[src/rtl/ysyx_22041207_mem_pkg.sv]
// rtl/ysyx_22041207_mem_pkg.sv - shared types and default widths for the IFU/LSU memory arbiter
package ysyx_22041207_mem_pkg;

    localparam int DEF_ADDR_W = 64;
    localparam int DEF_DATA_W = 64;

    typedef enum logic [1:0] {
        IDLE = 2'd0,
        REQ  = 2'd1,
        WAIT = 2'd2,
        RESP = 2'd3
    } state_t;

    typedef enum logic {
        OWN_IF = 1'b0,
        OWN_LS = 1'b1
    } owner_t;

endpackage

[src/rtl/ysyx_22041207_rr_arb2.sv]
// rtl/ysyx_22041207_rr_arb2.sv - two-way round-robin picker with internal last-grant state
module ysyx_22041207_rr_arb2
    import ysyx_22041207_mem_pkg::*;
(
    input  logic       clk,
    input  logic       rst,
    input  logic       en,
    input  logic       if_valid,
    input  logic       ls_valid,
    output logic [1:0] grant
);

    owner_t last_grant;

    // grant[0] = IFU, grant[1] = LSU; on a tie the side not served last wins
    always_comb begin
        grant = 2'b00;
        if (en) begin
            if (if_valid && ls_valid) begin
                grant = (last_grant == OWN_LS) ? 2'b01 : 2'b10;
            end else begin
                grant = {ls_valid, if_valid};
            end
        end
    end

    always_ff @(posedge clk or posedge rst) begin
        if (rst) begin
            last_grant <= OWN_LS;
        end else if (grant[1]) begin
            last_grant <= OWN_LS;
        end else if (grant[0]) begin
            last_grant <= OWN_IF;
        end
    end

endmodule

[src/rtl/ysyx_22041207_mem_arbiter.sv]
// rtl/ysyx_22041207_mem_arbiter.sv - single-outstanding IFU/LSU arbiter onto one memory port
module ysyx_22041207_mem_arbiter
    import ysyx_22041207_mem_pkg::*;
#(
    parameter int ADDR_W = DEF_ADDR_W,
    parameter int DATA_W = DEF_DATA_W
) (
    input  logic                clk,
    input  logic                rst,
    input  logic                if_req_valid,
    input  logic [ADDR_W-1:0]   if_req_addr,
    output logic                if_req_ready,
    output logic                if_resp_valid,
    output logic [DATA_W-1:0]   if_resp_data,
    input  logic                ls_req_valid,
    input  logic [ADDR_W-1:0]   ls_req_addr,
    input  logic                ls_req_wen,
    input  logic [DATA_W-1:0]   ls_req_wdata,
    input  logic [DATA_W/8-1:0] ls_req_wmask,
    output logic                ls_req_ready,
    output logic                ls_resp_valid,
    output logic [DATA_W-1:0]   ls_resp_data,
    output logic                mem_req_valid,
    input  logic                mem_req_ready,
    output logic [ADDR_W-1:0]   mem_req_addr,
    output logic                mem_req_wen,
    output logic [DATA_W-1:0]   mem_req_wdata,
    output logic [DATA_W/8-1:0] mem_req_wmask,
    input  logic                mem_resp_valid,
    input  logic [DATA_W-1:0]   mem_resp_data
);

    state_t              state_q;
    state_t              state_n;
    owner_t              owner_q;
    logic [1:0]          grant;
    logic [ADDR_W-1:0]   addr_q;
    logic                wen_q;
    logic [DATA_W-1:0]   wdata_q;
    logic [DATA_W/8-1:0] wmask_q;
    logic [DATA_W-1:0]   resp_q;

    ysyx_22041207_rr_arb2 u_arb (
        .clk      (clk),
        .rst      (rst),
        .en       (state_q == IDLE),
        .if_valid (if_req_valid),
        .ls_valid (ls_req_valid),
        .grant    (grant)
    );

    always_ff @(posedge clk or posedge rst) begin
        if (rst) begin
            state_q <= IDLE;
        end else begin
            state_q <= state_n;
        end
    end

    // A response arriving outside WAIT is deliberately dropped
    always_comb begin
        state_n = state_q;
        case (state_q)
            IDLE:    if (|grant) state_n = REQ;
            REQ:     if (mem_req_ready) state_n = WAIT;
            WAIT:    if (mem_resp_valid) state_n = RESP;
            RESP:    state_n = IDLE;
            default: state_n = IDLE;
        endcase
    end

    always_ff @(posedge clk or posedge rst) begin
        if (rst) begin
            owner_q <= OWN_IF;
            addr_q  <= '0;
            wen_q   <= 1'b0;
            wdata_q <= '0;
            wmask_q <= '0;
            resp_q  <= '0;
        end else begin
            if (grant[1]) begin
                owner_q <= OWN_LS;
                addr_q  <= ls_req_addr;
                wen_q   <= ls_req_wen;
                wdata_q <= ls_req_wdata;
                wmask_q <= ls_req_wmask;
            end else if (grant[0]) begin
                owner_q <= OWN_IF;
                addr_q  <= if_req_addr;
                wen_q   <= 1'b0;
                wdata_q <= '0;
                wmask_q <= '0;
            end
            if (state_q == WAIT && mem_resp_valid) begin
                resp_q <= mem_resp_data;
            end
        end
    end

    assign if_req_ready  = grant[0];
    assign ls_req_ready  = grant[1];

    assign mem_req_valid = (state_q == REQ);
    assign mem_req_addr  = addr_q;
    assign mem_req_wen   = wen_q;
    assign mem_req_wdata = wdata_q;
    assign mem_req_wmask = wmask_q;

    assign if_resp_valid = (state_q == RESP) && (owner_q == OWN_IF);
    assign ls_resp_valid = (state_q == RESP) && (owner_q == OWN_LS);
    assign if_resp_data  = if_resp_valid ? resp_q : '0;
    assign ls_resp_data  = ls_resp_valid ? resp_q : '0;

endmodule

[config.mk]
export PLATFORM = ihp-sg13g2
export DESIGN_NAME = ysyx_22041207_mem_arbiter
export DESIGN_NICKNAME = d
export VERILOG_FILES = /design/src/rtl/ysyx_22041207_mem_pkg.sv /design/src/rtl/ysyx_22041207_rr_arb2.sv /design/src/rtl/ysyx_22041207_mem_arbiter.sv
export SDC_FILE = /design/constraint.sdc
export NUM_CORES = 1
export LEC_CHECK = 0
export BUFFER_PORTS_ARGS = -buffer_cell sg13g2_buf_2
export CAP_MARGIN = 10
export CORE_MARGIN = 17
export CORE_UTILIZATION = 30
export DETAILED_ROUTE_END_ITERATION = 10
export SYNTH_ARGS = -nofsm -noshare
export SYNTH_HDL_FRONTEND = slang
export SYNTH_SLANG_ARGS = --single-unit
[constraint.sdc]
create_clock -name clk -period 5.17 [get_ports clk]
set_input_delay 0 -clock clk [delete_from_list [all_inputs] [get_ports clk]]
set_output_delay 0 -clock clk [all_outputs]
set_load 0.01 [all_outputs]
==> results of run 1 <==
==> metrics by stage <==
step | power [W] | area (sq um)
after floorplan | 0.00458 | 18400
after global placement | 0.00525 | 23000
after detailed placement | 0.00529 | 23000
after CTS | 0.00708 | 28800
after global routing | 0.00744 | 28800
final | 0.00711 | 28800
==> power groups by stage <==
stage / Combinational [W] / Clock (W) / Sequential (W)
2_1_floorplan: 0.00112 / 0 / 0.00345
5_1_grt: 0.00251 / 0.00141 / 0.00351
4_1_cts: 0.00228 / 0.00135 / 0.00345
3_3_place_gp: 0.00180 / 0 / 0.00345
3_5_place_dp: 0.00183 / 0 / 0.00346
6_report: 0.00232 / 0.00134 / 0.00345
==> routing by layer <==
metal,track usage,wire (um),vias to the layer above
Metal5,0,60,-
Metal4,0.00357,2600,11
Metal3,0.151,26800,447
Metal1,-,-,5489
Metal2,0.249,32300,5404
==> what timing repair did <==
action                    4_1_cts  5_1_grt
hold buffers                  267        0
resized for setup               0        0
hold endpoints to repair      203        0
==> worst min-delay path by stage <==
stage / end / depth (start not counted) / start / slack (ns)
after CTS: u_arb.last_grant$_DFFE_PP1P_ / 4 / ls_req_valid / 0.06
after detailed placement: mem_req_wdata[41]$_DFFE_PP0P_ / 3 / ls_req_wdata[41] / 0.18
after floorplan: mem_req_wdata[0]$_DFFE_PP0P_ / 2 / ls_req_wdata[0] / 0.11
after global routing: u_arb.last_grant$_DFFE_PP1P_ / 4 / ls_req_valid / 0.08
final: u_arb.last_grant$_DFFE_PP1P_ / 4 / ls_req_valid / 0.1
after global placement: mem_req_wdata[42]$_DFFE_PP0P_ / 3 / ls_req_wdata[42] / 0.17
==> cell usage in the layout, fill, tap and decap left out, types with 2 or more instances in the layout <==
cell type,Yosys,layout
buf_8,21,6
dlygate4sd3_1,0,267
nand3_1,65,65
and2_1,128,128
and3_2,2,2
buf_1,21,176
dfrbpq_1,205,205
inv_1,78,78
a21oi_1,2,2
mux2_1,64,64
nor2_2,2,2
nand4_1,128,128
buf_2,42,540
o21ai_1,212,212
buf_16,6,28
==> sequential cells by signal, summed over array words and instances, names as in the netlist <==
signal	cells
mem_req_addr	64
mem_req_wdata	64
mem_req_wen	1
mem_req_wmask	8
owner_q	1
resp_q	64
state_q	2
u_arb.last_grant	1
==> cell type report <==
cell class	instances	area, sq um
Clock buffer	34	1410
Fill cell	3412	31900
Inverter	78	425
Multi-Input combinational cell	612	6390
Sequential cell	205	10000
Timing Repair Buffer	983	10500
==> worst register-to-register path: stages, from the launching register on <==
cell and delay [ns]:
dfrbpq_1 0.24, or2_1 0.23, buf_1 0.23, buf_1 0.23, buf_1 0.22, buf_1 0.22, buf_1 0.22, o21ai_1 0.11
nand3_1 0.06, dlygate4sd3_1 0.38
==> logic make-up after synthesis <==
group,synth area share
AO/OA/AOI/OAI,0.107
buffers and inverters,0.108
flip-flops,0.545
multiplexers,0.0630
AND/OR/NAND/NOR,0.177
==> results.ini, run 1 <==
[cts]
cts_tree = done
clock-sinks = 205
cts_buffers = 31
clock-root-buffer = buf_8
clk_latency_ns = 0.31
cts.path.max_buffers = 3
postCtsSetupRepairBufs = 0
clkTransAtPathRegs_ns = 0.03
htree_levels = 2

[detailed_routing]
postRouteWirelength_mm = 61.7
ant_nets = 0
wl_per_cell_um = 32.3
via_per_inst = 5.94
drtPass1Iterations = 5
num_vias = 11400
drcViolationCount = 0
drt_iter0_markers = 911

[power]
peakVddDrop_mv = 6.21
clock_power_share = 0.188
seqPwrFrac = 0.485
p_sw_frac = 0.267
powerDensity_nw_per_um2 = 247
power_switching_w = 0.00190
p_int_w = 0.00521
cellLeakagePower_nw = 2270
pwr-share-comb = 0.327

[yosys]
yosysMostFrequentCell = o21ai_1
seq_area_frac_synth = 0.545
syn_nets = 1274
synth_commonest_cells = o21ai_1, dfrbpq_1, and2_1, nand4_1, inv_1
yosysTopAreaCellShare = 0.545
synth.distinct_cells = 24
postSynthAreaPerCell_sq_um = 18.4
yosys_register_bits = 205
ys.flop_type = dfrbpq_1
synth_cells = 1003
yosysWarnings = 1
yosysTopAreaCell = dfrbpq_1
synth_area_sq_um = 18400
synth.area.top_cells = dfrbpq_1, o21ai_1, nand4_1

[die]
die_h_um = 282
io_pins = 541
rows = 65
start_util = 0.303
dieArea_sq_um = 79400
tap_cells = 0
core_sq_um = 60700
die-width_um = 282

[timing]
max_freq_mhz = 448
rsz0062_at_grt = no
slew_headroom = 0.786
min_period_ns = 2.23
holdWs_ns = 0.0957
fanout_violations = 0
final.setup.worst_slack_ns = 2.94
period_share = 0.431
worst_pin_slew_ns = 0.538
fin_tns_setup_ns = 0
hold_violations = 0
slew_viol_final = 0
clock_skew_ns = 0.0185
setup_viol = 0

[critical_path]
start_kind = flop
slowest_stage = dlygate4sd3_1
cp.arrival_ns = 2.42
cp_top_family = buffers and inverters
crit_path_end = mem_req_addr[21]$_DFFE_PP0P_
path_cells = or2_1, buf_1, buf_1, buf_1, buf_1, buf_1, o21ai_1, nand3_1, dlygate4sd3_1
r2r_slack_ns = 2.94
worst-path-max-fanout = 8
cp.required_ns = 5.36
rr_worst_depth = 9
worstSetupPathDepth = 9
reg2reg_to = mem_req_addr[21]$_DFFE_PP0P_
crit_path_end_kind = flop
critPathLaunch = state_q[0]$_DFFE_PP0P_
criticalPathCategory = flop to flop
path_buf_inv = 6
crit_top_cell = buf_1
max_stage_delay_ns = 0.38
r2r_start = state_q[0]$_DFFE_PP0P_

[layout]
areaGrowthSynthToFinish_pct = 56.4
drive_above_1_share = 0.304
fin_util = 0.474
stdcell_count = 1912
diodes = 0
layout.nets = 2182

[global_route]
antenna_found_initial = 0
grt_pass1_wl_mm = 90.9
grt_pass1_vias = 11700
track_usage = 0.0981
grt_max_degree = 9
grt_overflow_total = 0

[placement]
gp_congestion = 0.619
hpwl_mm = 47.2
place_ws_ns = 3.16
dp_cells = 1611
io_buffers = 540

[run_status]
status = finished clean

[flow_run]
max_cap_viol_count = 0

[hold_path]
hp-class = input pin to flop

(Power assumes the default switching activity.)
==> run 2, diff against run 1 <==
==> constraint.sdc (replaced) <==
create_clock -name clk -period 1.9 [get_ports clk]
set_input_delay 0 -clock clk [delete_from_list [all_inputs] [get_ports clk]]
set_output_delay 0 -clock clk [all_outputs]
set_load 0.01 [all_outputs]
==> run 2 against run 1 <==
Against the previous run:
- sequential power increased to 2.7 times the previous value
- routed wire length is 1.4% higher
- first-iteration DRC count up 9.8%
- sequential share of layout area is 0.42 points lower
- critical endpoint is now mem_req_addr[38]$_DFFE_PP0P_
==> results.ini, run 2 (synthesis results as in run 1) <==
[timing]
fanout_violations = 0  ; unchanged
slew_headroom = 0.862  ; +0.0763
fin_tns_setup_ns = 0  ; unchanged
holdWs_ns = 0.0693  ; -0.0264 ns
max_freq_mhz = 576  ; +29%
final.setup.worst_slack_ns = 0.165  ; -2.77 ns
min_period_ns = 1.73  ; -0.496 ns
clock_skew_ns = 0.0202  ; +0.00172 ns
hold_violations = 0  ; unchanged
period_share = 0.913  ; +0.482
slew_viol_final = 0  ; unchanged
rsz0062_at_grt = no
worst_pin_slew_ns = 0.346  ; -0.191 ns
setup_viol = 0  ; unchanged

[die]
rows = 65  ; unchanged
dieArea_sq_um = 79400  ; unchanged
core_sq_um = 60700  ; unchanged
die_h_um = 282  ; unchanged
start_util = 0.303  ; unchanged
die-width_um = 282  ; unchanged
io_pins = 541  ; unchanged
tap_cells = 0  ; unchanged

[cts]
cts.path.max_buffers = 3  ; unchanged
cts_tree = done
clock-sinks = 205  ; unchanged
ctsResizeCount = 0  ; unchanged
cts_buffers = 31  ; unchanged
htree_levels = 2  ; unchanged
clk_latency_ns = 0.31  ; about the same
clkTransAtPathRegs_ns = 0.03  ; about the same
clock-root-buffer = buf_8

[layout]
layout.nets = 2213  ; +1.4%
layout.cells.most_common = buf_2
drive_above_1_share = 0.308  ; +0.00390
areaGrowthSynthToFinish_pct = 58.3
final_cell_mix = buf_2, dlygate4sd3_1, o21ai_1, dfrbpq_1, buf_1
diodes = 0  ; unchanged

[placement]
gp_congestion = 0.607  ; -1.9%
io_buffers = 540  ; unchanged
place_ws_ns = 0.427  ; -2.73 ns
hpwl_mm = 47.4  ; +0.32%

[global_route]
grt_pass1_wl_mm = 92.6  ; +1.9%
antenna_found_initial = 0  ; unchanged
grt_pass1_vias = 11800  ; +0.57%
track_usage = 0.0997  ; +0.00164
grt_overflow_total = 0  ; unchanged
grt_max_degree = 9  ; unchanged

[power]
cellLeakagePower_nw = 2260  ; -0.46%
powerDensity_nw_per_um2 = 668  ; +170%
peakVddDrop_mv = 12.2  ; +96%

[detailed_routing]
drcViolationCount = 0  ; unchanged
postRouteWirelength_mm = 62.6  ; +1.4%
drtPass1Iterations = 4  ; -1
num_vias = 11500  ; +1.1%
wl_per_cell_um = 32.2  ; -0.17%
ant_nets = 0  ; unchanged
drt_iter0_markers = 1000  ; +9.8%
via_per_inst = 5.90  ; -0.55%

[critical_path]
cp.required_ns = 2.09  ; -3.27 ns
cp.arrival_ns = 1.93  ; -0.49 ns
criticalPathCategory = flop to flop
path_buf_inv = 5  ; -1
slowest_stage = dlygate4sd3_1
crit_path_end_kind = flop
start_kind = flop
worstSetupPathDepth = 8  ; -1
max_stage_delay_ns = 0.40  ; +0.02 ns
worst-path-max-fanout = 8  ; unchanged
rr_worst_depth = 8  ; -1
path_cells = nor2_2, buf_8, buf_1, buf_1, nand4_1, dlygate4sd3_1, nand3_1, dlygate4sd3_1
cp_top_family = buffers and inverters

[hold_path]
hp-class = input pin to asynchronous set/reset pin

[run_status]
status = finished clean

[flow_run]
max_cap_viol_count = 0  ; unchanged

[run 2: cell count changes in the layout (fill, tap and decap cells not counted), moves of 3 or more]
cell and delta:
buf_1 +12, buf_8 +3, dlygate4sd3_1 +3, buf_2 +9
buf_4 +4
[run 2: worst paths after layout]
| path | from | to | slack [ns] |
|---|---|---|---|
| max reg2reg | state_q[1]$_DFFE_PP0P_ | mem_req_addr[38]$_DFFE_PP0P_ | 0.17 |
| min | rst | mem_req_addr[39]$_DFFE_PP0P_ | 0.07 |
| max in group asynchronous | rst | resp_q[38]$_DFFE_PP0P_ | 1.26 |
| max | state_q[1]$_DFFE_PP0P_ | mem_req_addr[38]$_DFFE_PP0P_ | 0.17 |
| min reg2reg | mem_req_wdata[1]$_DFFE_PP0P_ | mem_req_wdata[1]$_DFFE_PP0P_ | 0.29 |
| min in group clk | ls_req_valid | mem_req_addr[36]$_DFFE_PP0P_ | 0.12 |
[run 2: timing repair]
item | in CTS | in global routing
setup endpoints to repair | 0 | 7
endpoints found under the hold margin | 203 | 0
setup buffers | 0 | 2
hold buffers | 270 | 0
[run 2: per-layer routing]
metal	routed length, um	vias up	track usage
Metal1	-	5565	-
Metal2	33500	5502	0.258
Metal3	26600	403	0.150
Metal4	2530	2	0.00281
Metal5	3	-	0
[run 2: stage by stage]
stage	cell area [sq um]	power (W)	utilization	std cells
global placement	23300	0.0144	0.384	1635
floorplan	18400	0.0124	-	1003
CTS	29100	0.0194	0.480	1941
finish	29200	0.0195	0.480	1943
global route	29200	0.0204	0.480	1943
detailed placement	23300	0.0145	0.384	1637
[run 2: power by group]
group	switching [W]	total, W	internal [W]
Combinational	0.00305	0.00649	0.00344
Sequential	0.000872	0.00938	0.00851
Clock	0.00125	0.00361	0.00236
[run 2: cell type report]
class | count | area [sq um]
Multi-Input combinational cell | 612 | 6390
Clock buffer | 34 | 1410
Inverter | 78 | 430
Fill cell | 3374 | 31600
Timing Repair Buffer | 1014 | 10900
Sequential cell | 205 | 10000
[run 2: worst reg2reg max path, stage delays in order, from the launching register on]
cell and delay (ns):
dfrbpq_1 0.22, nor2_2 0.09, buf_8 0.10, buf_1 0.15
buf_1 0.16, nand4_1 0.12, dlygate4sd3_1 0.40, nand3_1 0.03
dlygate4sd3_1 0.36
